### config.mk
export PLATFORM = asap7
export DESIGN_NAME = plot_arbiter
export DESIGN_NICKNAME = d
export VERILOG_FILES = /design/src/rtl/plot_arbiter.sv
export SDC_FILE = /design/constraint.sdc
export NUM_CORES = 1
export LEC_CHECK = 0
export BUFFER_PORTS_ARGS = -buffer_cell BUFx2_ASAP7_75t_R
export CAP_MARGIN = 20
export CORE_MARGIN = 1
export CORE_UTILIZATION = 39
export CORNER = WC
export DETAILED_ROUTE_END_ITERATION = 8
export PLACE_DENSITY = 0.78
export SLEW_MARGIN = 40
export SYNTH_ARGS = -nofsm -noshare
export SYNTH_HDL_FRONTEND = slang
export SYNTH_SLANG_ARGS = --single-unit
### constraint.sdc
# times in ps, capacitances in fF
create_clock -name clk -period 610 [get_ports clk]
set_input_delay 30.5 -clock clk [delete_from_list [all_inputs] [get_ports clk]]
set_output_delay 30.5 -clock clk [all_outputs]
set_load 1 [all_outputs]
### src/rtl/plot_arbiter.sv
// plot_arbiter
//
// Multiplexes up to four sprite-plotter pixel streams (obstacle FSMs, player
// drawer, background clearer) onto the single VGA adapter write port. Whole
// bursts are granted, one sprite per grant, in round-robin order so that no
// requester starves. The selected pixel is registered before the adapter.
//
// Optional feature (macro PLOT_ARBITER_TIMEOUT_EN): an idle-write watchdog
// releases a granted requester that stops writing for TIMEOUT cycles and
// sets the sticky timeout_err flag. Without the macro a stalled requester
// holds the port indefinitely and timeout_err is tied 0.
//
// Ports:
//   clk          system clock
//   resetn       synchronous active-low reset
//   req[3:0]     per-requester burst request, held until the burst ends
//   last[3:0]    per-requester "this write is the final pixel" flag
//   we_in[3:0]   per-requester pixel write strobe
//   x_in         packed x, requester k at [k*X_W +: X_W]
//   y_in         packed y, same packing
//   colour_in    packed colour, same packing
//   grant[3:0]   one-hot (or zero) burst grant, registered
//   x, y, colour registered pixel to the VGA adapter
//   writeEn      registered pixel write strobe to the adapter
//   busy         high while any grant is held
//   timeout_err  sticky forced-release flag (0 without the feature)

module plot_arbiter #(
    parameter int X_W     = 8,
    parameter int Y_W     = 7,
    parameter int C_W     = 3,
    parameter int TIMEOUT = 255
) (
    input  logic             clk,
    input  logic             resetn,
    input  logic [3:0]       req,
    input  logic [3:0]       last,
    input  logic [3:0]       we_in,
    input  logic [4*X_W-1:0] x_in,
    input  logic [4*Y_W-1:0] y_in,
    input  logic [4*C_W-1:0] colour_in,
    output logic [3:0]       grant,
    output logic [X_W-1:0]   x,
    output logic [Y_W-1:0]   y,
    output logic [C_W-1:0]   colour,
    output logic             writeEn,
    output logic             busy,
    output logic             timeout_err
);

    typedef enum logic [0:0] {StIdle, StBusy} state_t;

    state_t         r_state;
    logic   [3:0]   r_grant;
    logic   [1:0]   r_gidx;     // index of the current grant holder
    logic   [1:0]   r_ptr;      // round-robin highest-priority requester
    logic           r_busy;
    logic   [X_W-1:0] r_x;
    logic   [Y_W-1:0] r_y;
    logic   [C_W-1:0] r_colour;
    logic           r_we;

    state_t         w_state_nxt;
    logic   [3:0]   w_grant_nxt;
    logic   [1:0]   w_gidx_nxt;
    logic   [1:0]   w_ptr_nxt;
    logic           w_win_vld;
    logic   [1:0]   w_win_idx;
    logic           w_acc;
    logic           w_timeout;
    logic           w_release;

    // Round-robin search: scan ptr+3 down to ptr+0 so the nearest set bit
    // (lowest offset from ptr) is the last one written and therefore wins.
    always_comb begin
        w_win_vld = 1'b0;
        w_win_idx = r_ptr;
        for (int i = 3; i >= 0; i--) begin
            logic [1:0] idx;
            idx = r_ptr + 2'(i);
            if (req[idx]) begin
                w_win_vld = 1'b1;
                w_win_idx = idx;
            end
        end
    end

    // Only the grant holder's strobe is ever looked at; writes from anyone
    // else, including a requester whose grant is not yet visible, are dropped.
    assign w_acc = (r_state == StBusy) && we_in[r_gidx];

`ifdef PLOT_ARBITER_TIMEOUT_EN
    localparam int CNT_W = (TIMEOUT > 1) ? $clog2(TIMEOUT) : 1;

    logic [CNT_W-1:0] r_cnt;
    logic             r_timeout_err;

    // r_cnt counts idle BUSY cycles already seen; this cycle being idle as
    // well makes TIMEOUT idle cycles in a row.
    assign w_timeout = (r_state == StBusy) && !w_acc && (r_cnt == CNT_W'(TIMEOUT - 1));

    always_ff @(posedge clk) begin
        if (!resetn) begin
            r_cnt         <= '0;
            r_timeout_err <= 1'b0;
        end else begin
            // Cleared in IDLE so every BUSY entry starts from zero.
            if ((r_state != StBusy) || w_acc) begin
                r_cnt <= '0;
            end else begin
                r_cnt <= r_cnt + CNT_W'(1);
            end
            if (w_timeout) begin
                r_timeout_err <= 1'b1;
            end
        end
    end

    assign timeout_err = r_timeout_err;
`else
    assign w_timeout   = 1'b0;
    assign timeout_err = 1'b0;
`endif

    // Final pixel and dropped request in the same cycle give one release.
    assign w_release = (r_state == StBusy) &&
                       ((w_acc && last[r_gidx]) || !req[r_gidx] || w_timeout);

    always_comb begin
        w_state_nxt = r_state;
        w_grant_nxt = r_grant;
        w_gidx_nxt  = r_gidx;
        w_ptr_nxt   = r_ptr;
        unique case (r_state)
            StIdle: begin
                if (w_win_vld) begin
                    w_state_nxt = StBusy;
                    w_gidx_nxt  = w_win_idx;
                    w_grant_nxt = 4'b0001 << w_win_idx;
                end
            end
            StBusy: begin
                // Always returns through IDLE, so the grant never hops
                // directly between requesters.
                if (w_release) begin
                    w_state_nxt = StIdle;
                    w_grant_nxt = 4'b0000;
                    w_ptr_nxt   = r_gidx + 2'd1;
                end
            end
            default: begin
                w_state_nxt = StIdle;
                w_grant_nxt = 4'b0000;
            end
        endcase
    end

    always_ff @(posedge clk) begin
        if (!resetn) begin
            r_state  <= StIdle;
            r_grant  <= 4'b0000;
            r_gidx   <= 2'd0;
            r_ptr    <= 2'd0;
            r_busy   <= 1'b0;
            r_x      <= '0;
            r_y      <= '0;
            r_colour <= '0;
            r_we     <= 1'b0;
        end else begin
            r_state <= w_state_nxt;
            r_grant <= w_grant_nxt;
            r_gidx  <= w_gidx_nxt;
            r_ptr   <= w_ptr_nxt;
            r_busy  <= (w_state_nxt == StBusy);
            r_we    <= w_acc;
            // Coordinates hold their last value between accepted pixels.
            if (w_acc) begin
                r_x      <= x_in[r_gidx*X_W +: X_W];
                r_y      <= y_in[r_gidx*Y_W +: Y_W];
                r_colour <= colour_in[r_gidx*C_W +: C_W];
            end
        end
    end

    assign grant   = r_grant;
    assign busy    = r_busy;
    assign x       = r_x;
    assign y       = r_y;
    assign colour  = r_colour;
    assign writeEn = r_we;

endmodule

# After elaboration in Yosys (flattened, before gate mapping)
# Cells that the tools add are included.
# totals
inputBits	86
ff_bits	28
output_inout_bits	25
word_cells	62
# classes
shifts	4
magnitude_cmp	5
n_reduce_logical	8
mux	28
n_addsub	4
eq_ne	2
n_bitwise	1
multipliers	2
# ops
cell	count
$shiftx 32x6->8	1
$shiftx 28x6->7	1
$lt 2x3->1 const B	5
$bmux 1 s2	7
$mux 1	13
$shiftx 12x5->3	1
$mux 2	4
$mux 4	2
$pmux 4 s2	1
$reduce_and 2->1	3
$mul 2x3->5 const B	1
$add 2x1->2 const B	2
$add 2x2->2 const B	2
$mul 2x2->4 const B	1
$shl 1x2->4 const A	1
$logic_and 1x1->1	3
$ne 2x1->1 const B	1
$ne 2x2->1 const B	1
$pmux 1 s2	1
$logic_not 1->1	1
$logic_or 1x1->1	1
$not 1->1	1

# Logic depth before layout (Yosys ltp)
# Gate-level depths: netlist of the first run.
# depth
word_depth	10
mapped_depth	8

# Least setup slack after synthesis of the first run
# Ideal clock, no wire load.
# synth_timing
path_kind	register -> register
from	reg r_gidx[0]
to	reg r_busy (netlist: busy)
slack_ps	176.8
setup_time_ps	7.9
path_stages_with_launch	8
arrival_ps	425.3
required_ps	602.1
synth_period_minus_slack_ps	433.2
path_cell_list	DFFHQNx1 -> BUFx12f -> NAND2x1 -> OA211x2 -> OR4x1 -> AO21x2 -> OA211x2 -> BUFx6f
# synth_between
elab_chain_len	8
elab_cells_between_ends	13
# synth_rtl
element	line_no	rtl
start, declared	55	logic [1:0] r_gidx;
start signal, assigned	172	r_gidx <= w_gidx_nxt;
$bmux 1 s2	90	assign w_acc = (r_state == StBusy) && we_in[r_gidx];
$mux 1 (not written as such)	90	
$logic_and 1x1->1	90	
$logic_and 1x1->1	127	((w_acc && last[r_gidx]) || !req[r_gidx] || w_timeout);
$logic_or 1x1->1 *	127	
$logic_and 1x1->1 *	126	assign w_release = (r_state == StBusy) &&
$mux 1 *	145	if (w_release) begin
$pmux 1 s2 *	134	unique case (r_state)
end signal, assigned	174	r_busy <= (w_state_nxt == StBusy);
end, declared	57	logic r_busy;
# Every way passes the cells marked *; elsewhere a longest branch is shown, timed or not. The select of a mux whose other input is x is not followed.
# A chain may end at the register's enable or synchronous reset.

# Worst setup path in the final report of the first run
# Same ends and word-level chain as after synthesis.

==> run metrics, run 1 <==
clock sink total=28; setup tns final=0 ps; register bit count reported by yosys=28; synthesized instance count=311; Setup-failing EPs final=0; final hold viol count=0; DRT iter0 DRCs=56; Worst Setup End Kind=flop; Slew Limit Headroom=0.481; nets@finish=468; Core Region=81.8 sq um; Clock Latency Late Sink=77 ps; worst vdd ir=0.907 mV; fill cell count=480; Avg WL per Cell=1.67 microns; CTS Hold Bufs=0; post-CTS setup buffer count=0; final wirelength=747 microns; ys flop type=DFFHQNx1; Leak=473 nW; GRT Total Usage=0.0729; Slew Limit Fails=0; Switching Fraction=0.325; Tmin final=495 ps; syn_area_per_cell=0.107 sq um; Clock Pin Slew Worst Setup and Hold Paths=74 ps; Yosys top cell area share=0.246; P per Cell Area=3950 nW/um^2; Clock power frac=0.120; number of diodes=0; Sw Pwr=51.5 uW; Async SR Flop Fraction=0; first-pass GRT wire length=1.20 mm; CTS resizes=0; GRT overflow=0; Setup WS pre-CTS=121 ps; hold_ws=39.3 ps; synthesized area=33.3 sq um; largest net degree at the start of global routing=38; RSZ-0062 raised after global routing=false; MaxCap Viol Count=0; final core occ=0.490; drt pass-1 iters=2; Starting Density=0.407; vias per cell=6.20; Core Rows=33; Syn Nets=397; P_int=106 uW; Crit path required time=675 ps; Tot Pwr=158 uW; fin cells=447; routed via count=2772; die area=126 sq um; Worst Setup Start Kind=flop; Die X=11.2 microns; num ports=111; # DRC=0; clock buffer depth=2; chip height=11.2 microns; Buffers on Ports=109; share of cells above drive strength 1=0.598; cell area after layout=40.1 sq um; Placed Area=39.7 sq um; clk_skew=7.74 ps; cts bufs inserted=3; Synth area leaders=DFFHQNx1 (25%), AO21x1 (11%), AND2x2 (11%); clk root buf=BUFx2; Yosys cell types=27; Synth warnings=1; RePlAce Congestion=0.538; status=complete, no violations; Max Clk Rate=2020 MHz; vias in the first global route=2810; CTS tree=built; Worst-Margin Slew=166 ps; Seq/Total Area, Yosys=0.246; HPWL Detailed=595 microns; Worst Path Max Fanout=26; combinational share of power=0.495; Arr. time, crit path=559 ps; commonest non-fill, non-tap cell in the layout=BUFx2; Final ANT Viol Nets=0; Crit Path Class=reg2reg; sequential power share=0.385; largest area contributor in the netlist=DFFHQNx1; Layout area overhead=20.5%; most frequent cells in the layout=BUFx2 (115), AO21x1 (43), AND2x2 (40), INVx1 (33); worst setup margin=115 ps; Tightest Hold Check Type=in2reg; post-route clock period utilization=0.811; htree depth=1; placed cell count=443
-- path summary, 6_finish.rpt --
check        startpoint   endpoint  slack, ps  cells past startpoint
min              req[3]  r_gidx[1]         39                      4
min reg2reg    r_ptr[1]   r_ptr[1]        122                      1
max           r_gidx[0]       busy        115                      6
max reg2reg   r_gidx[0]       busy        115                      6
-- area by class of cell --
class	count	area (sq um)	area share
Inverter	34	1.50	0.0375
Timing Repair Buffer	114	8.34	0.208
Multi-Input combinational cell	200	19.8	0.493
Tap cell	66	1.92	0.0480
Clock buffer	4	0.335	0.00837
Sequential cell	28	8.18	0.204
Tie cell	1	0.0437	0.00109
-- sequential cells by signal, summed over array words and instances (netlist names) --
register	count
x	8
r_ptr	2
y	7
r_gidx	2
colour	3
writeEn	1
busy	1
grant	4
-- power by group through the flow --
stage	clock network (mW)	registers (mW)	logic, mW
2_1_floorplan	0	0.0591	0.0724
3_3_place_gp	0	0.0627	0.0777
3_5_place_dp	0	0.0627	0.0787
4_1_cts	0.0195	0.0610	0.0789
5_1_grt	0.0203	0.0617	0.0828
6_report	0.0191	0.0610	0.0783
-- metal layers --
metal,vias to the layer above,wire length (microns),global-route usage
M1,1147,-,-
M2,1390,279,0.149
M3,164,333,0.144
M4,71,60,0.0203
M5,0,73,0.0446
M6,0,0,0
M7,-,0,0
-- cell usage after synthesis (2+ instances only) --
cell	n
OR2x2	18
AOI211x1	4
OA211x2	27
OAI21x1	2
AND5x1	4
INVx1	33
DFFHQNx1	28
OA21x2	20
BUFx3	2
AOI221x1	2
NOR2x1	5
NAND2x1	25
AO21x1	43
AND2x2	40
OR3x1	2
OR4x1	2
BUFx2	44
-- worst max-delay path, cell delays in order (launching register included) --
cell and delay [ps]:
DFFHQNx2 165, BUFx2 108, NAND2x1 25, OA211x2 57, NOR2x1 35, AO21x2 44
OA211x2 41
-- kinds of logic (layout without fill, tap and decap cells) --
logic type | Yosys count | in the layout | synth area share
simple gates | 97 | 97 | 0.262
other cells | 1 | 1 | 0.00132
compound gates | 102 | 102 | 0.327
flops | 28 | 28 | 0.246
xor+xnor | 1 | 1 | 0.00482
buf+inv | 82 | 152 | 0.159
No activity file was read; power rests on OpenSTA's default activity.
==> run 2: changes to the inputs <==
--- a/config.mk
+++ b/config.mk
@@ -5,13 +5,14 @@
 export SDC_FILE = /design/constraint.sdc
 export NUM_CORES = 1
 export LEC_CHECK = 0
+export ABC_AREA = 1
 export BUFFER_PORTS_ARGS = -buffer_cell BUFx2_ASAP7_75t_R
 export CAP_MARGIN = 20
 export CORE_MARGIN = 1
 export CORE_UTILIZATION = 39
 export CORNER = WC
 export DETAILED_ROUTE_END_ITERATION = 8
-export PLACE_DENSITY = 0.78
+export PLACE_DENSITY = 0.8
 export SLEW_MARGIN = 40
 export SYNTH_ARGS = -nofsm -noshare
 export SYNTH_HDL_FRONTEND = slang
==> constraint.sdc (replaced) <==
# times in ps, capacitances in fF
create_clock -name clk -period 450 [get_ports clk]
set_input_delay 22.5 -clock clk [delete_from_list [all_inputs] [get_ports clk]]
set_output_delay 22.5 -clock clk [all_outputs]
set_load 1 [all_outputs]
==> run 2 against run 1 <==
Wire length rose by 10%. Final cell count is 12% higher. Clock power grew 36%. Clock-buffer cell count stayed put.
==> run metrics, run 2 <==
status=complete, no violations; vias in the first global route=3081 (+9.6%); routed via count=3000 (+8.2%); Crit path required time=513 ps (-162 ps); Max Clk Rate=2300 MHz (+14%); Clock Pin Slew Worst Setup and Hold Paths=74 ps (about the same); worst setup margin=14.9 ps (-101 ps); Clock Latency Late Sink=76 ps (about the same); clk_skew=7.11 ps (-0.630 ps); GR Util M3=0.161 (+0.0172); chip height=11.4 microns (+1.4%); Synth area leaders=DFFHQNx1 (24%), OA21x2 (18%), AO22x1 (6.9%); drt pass-1 iters=4 (+2); Worst Setup Start Kind=flop; GR peak layer=M2; Async SR Flop Fraction=0 (unchanged); clock sink total=28 (unchanged); ys flop type=DFFHQNx1; CTS Hold Bufs=0 (unchanged); setup tns final=0 ps (unchanged); Core Rows=34 (+3.0%); Starting Density=0.401 (-0.00521); CTS tree=built; Yosys cell types=26 (-3.7%); Slew Limit Fails=0 (unchanged); Leak=546 nW (+16%); M3 WL=388 microns (+17%); Worst-Margin Slew=132 ps (-34.5 ps); Placed Area=43.9 sq um (+10%); MaxCap Viol Count=0 (unchanged); nets@finish=518 (+11%); final hold viol count=0 (unchanged); DRT iter0 DRCs=63 (+13%); die area=130 sq um (+2.9%); # DRC=0 (unchanged); Layout area overhead=32.1%; cell area after layout=45.5 sq um (+13%); Worst Path Max Fanout=4 (-85%); GR Layer Usage M4=0.0169 (-0.00341); M4 Wirelength=87 microns (+45%); Tightest Hold Check Type=in2reg; Slew Limit Headroom=0.589 (+0.108); GRT Total Usage=0.0780 (+0.00506); Largest register FFs=8 (unchanged); HPWL Detailed=671 microns (+13%); htree depth=1 (unchanged); Setup WS pre-CTS=-8.77 ps (-130 ps); synthesized area=34.4 sq um (+3.5%); final core occ=0.530 (+0.0404); number of diodes=0 (unchanged); largest net degree at the start of global routing=39 (+2.6%); cts bufs inserted=3 (unchanged); top post-synthesis cells by count=OA21x2 (62), INVx1 (37), DFFHQNx1 (28), AND2x2 (23), NAND2x1 (22); GRT overflow=0 (unchanged); synthesized instance count=312 (+0.32%); Worst Setup End Kind=flop; clock buffer depth=2 (unchanged); Setup-failing EPs final=0 (unchanged); Yosys top cell area share=0.237 (-0.00832); Seq/Total Area, Yosys=0.237 (-0.00832); hold_ws=20.0 ps (-19.2 ps); Buffers on Ports=109 (unchanged); RePlAce Congestion=0.547 (+1.7%); clk root buf=BUFx2; fill cell count=481 (+0.21%); largest area contributor in the netlist=DFFHQNx1; M2 Use GR=0.167 (+0.0175); most frequent cells in the layout=BUFx2 (131), OA21x2 (62), INVx1 (36), DFFHQNx1 (27), AND2x2 (23); Synth warnings=1 (unchanged); Crit Path Class=reg2reg; commonest non-fill, non-tap cell in the layout=BUFx2; num ports=111 (unchanged); first-pass GRT wire length=1.32 mm (+10%); Arr. time, crit path=498 ps (-61 ps); post-route clock period utilization=0.967 (+0.156); vias per cell=6.01 (-3.1%); most numerous cell in the Yosys netlist=OA21x2; final wirelength=824 microns (+10%); WL M2=295 microns (+5.7%); Die X=11.4 microns (+1.4%); worst vdd ir=2.45 mV (+170%); register bit count reported by yosys=28 (unchanged); P per Cell Area=10500 nW/um^2 (+170%); syn_area_per_cell=0.110 sq um (+3.2%); share of cells above drive strength 1=0.613 (+0.0141); Tmin final=435 ps (-59.4 ps); Core Region=85.8 sq um (+4.8%); Final ANT Viol Nets=0 (unchanged); Syn Nets=398 (+0.25%); Avg WL per Cell=1.65 microns (-1.2%); RSZ-0062 raised after global routing=true
==> run 2: kinds of logic after synthesis <==
kind of cell / count (synthesis) / share of synthesized area
compound gates: 132 / 0.413
simple gates: 87 / 0.233
buf+inv: 62 / 0.105
flops: 28 / 0.237
xor+xnor: 2 / 0.00932
other cells: 1 / 0.00127
==> run 2: final timing paths <==
check	from	endpoint	slack, ps	cells after the start
worst max-delay path	r_ptr[0]	grant[1]	15	11
worst min-delay path	resetn	busy	20	2
worst max register to register	r_ptr[0]	grant[1]	15	11
worst min register to register	grant[2]	grant[2]	98	2
==> run 2: per-stage QoR <==
step	total power [mW]	cells
detailed placement	0.432	483
global route	0.501	499
global placement	0.428	483
CTS	0.467	491
finish	0.478	499
floorplan	0.378	312
==> run 2: power by group <==
part           leakage (nW)  internal [mW]  switching, mW
clock network          4.71        0.00857         0.0173
logic                   465          0.174          0.172
registers              76.5         0.0946         0.0106
==> run 2: layout make-up <==
| class | instances | area [sq um] | share of cell area |
|---|---|---|---|
| multi-input cells | 221 | 22.9 | 0.503 |
| repair buffers | 135 | 10.1 | 0.222 |
| flip-flops and latches | 28 | 8.18 | 0.180 |
| inverters | 42 | 1.98 | 0.0436 |
| well taps | 68 | 1.98 | 0.0436 |
| clock buffers | 4 | 0.335 | 0.00737 |
| tie cells | 1 | 0.0437 | 0.000962 |
==> run 2: worst max-delay path, stage by stage (launching register included) <==
cell	delay (ps)
DFFHQNx1	114
BUFx6f	44
AND2x4	32
NOR2x2	25
NOR2x2	23
NOR2x1	22
NAND2x1	25
OAI21x1	27
BUFx3	42
AOI21x1	28
NAND2x1	20
AOI21x1	19
==> run 2: metal layers <==
metal,up-vias,share of wire
M1,1268,-
M2,1508,0.36
M3,159,0.47
M4,65,0.11
M5,0,0.064
M6,0,0
M7,-,0
==> run 2: timing repair <==
item	4_1_cts	5_1_grt
pin swaps	2	16
gates resized for setup	1	5
endpoints found under the setup margin	6	15
gates cloned	0	0
setup buffers	4	8
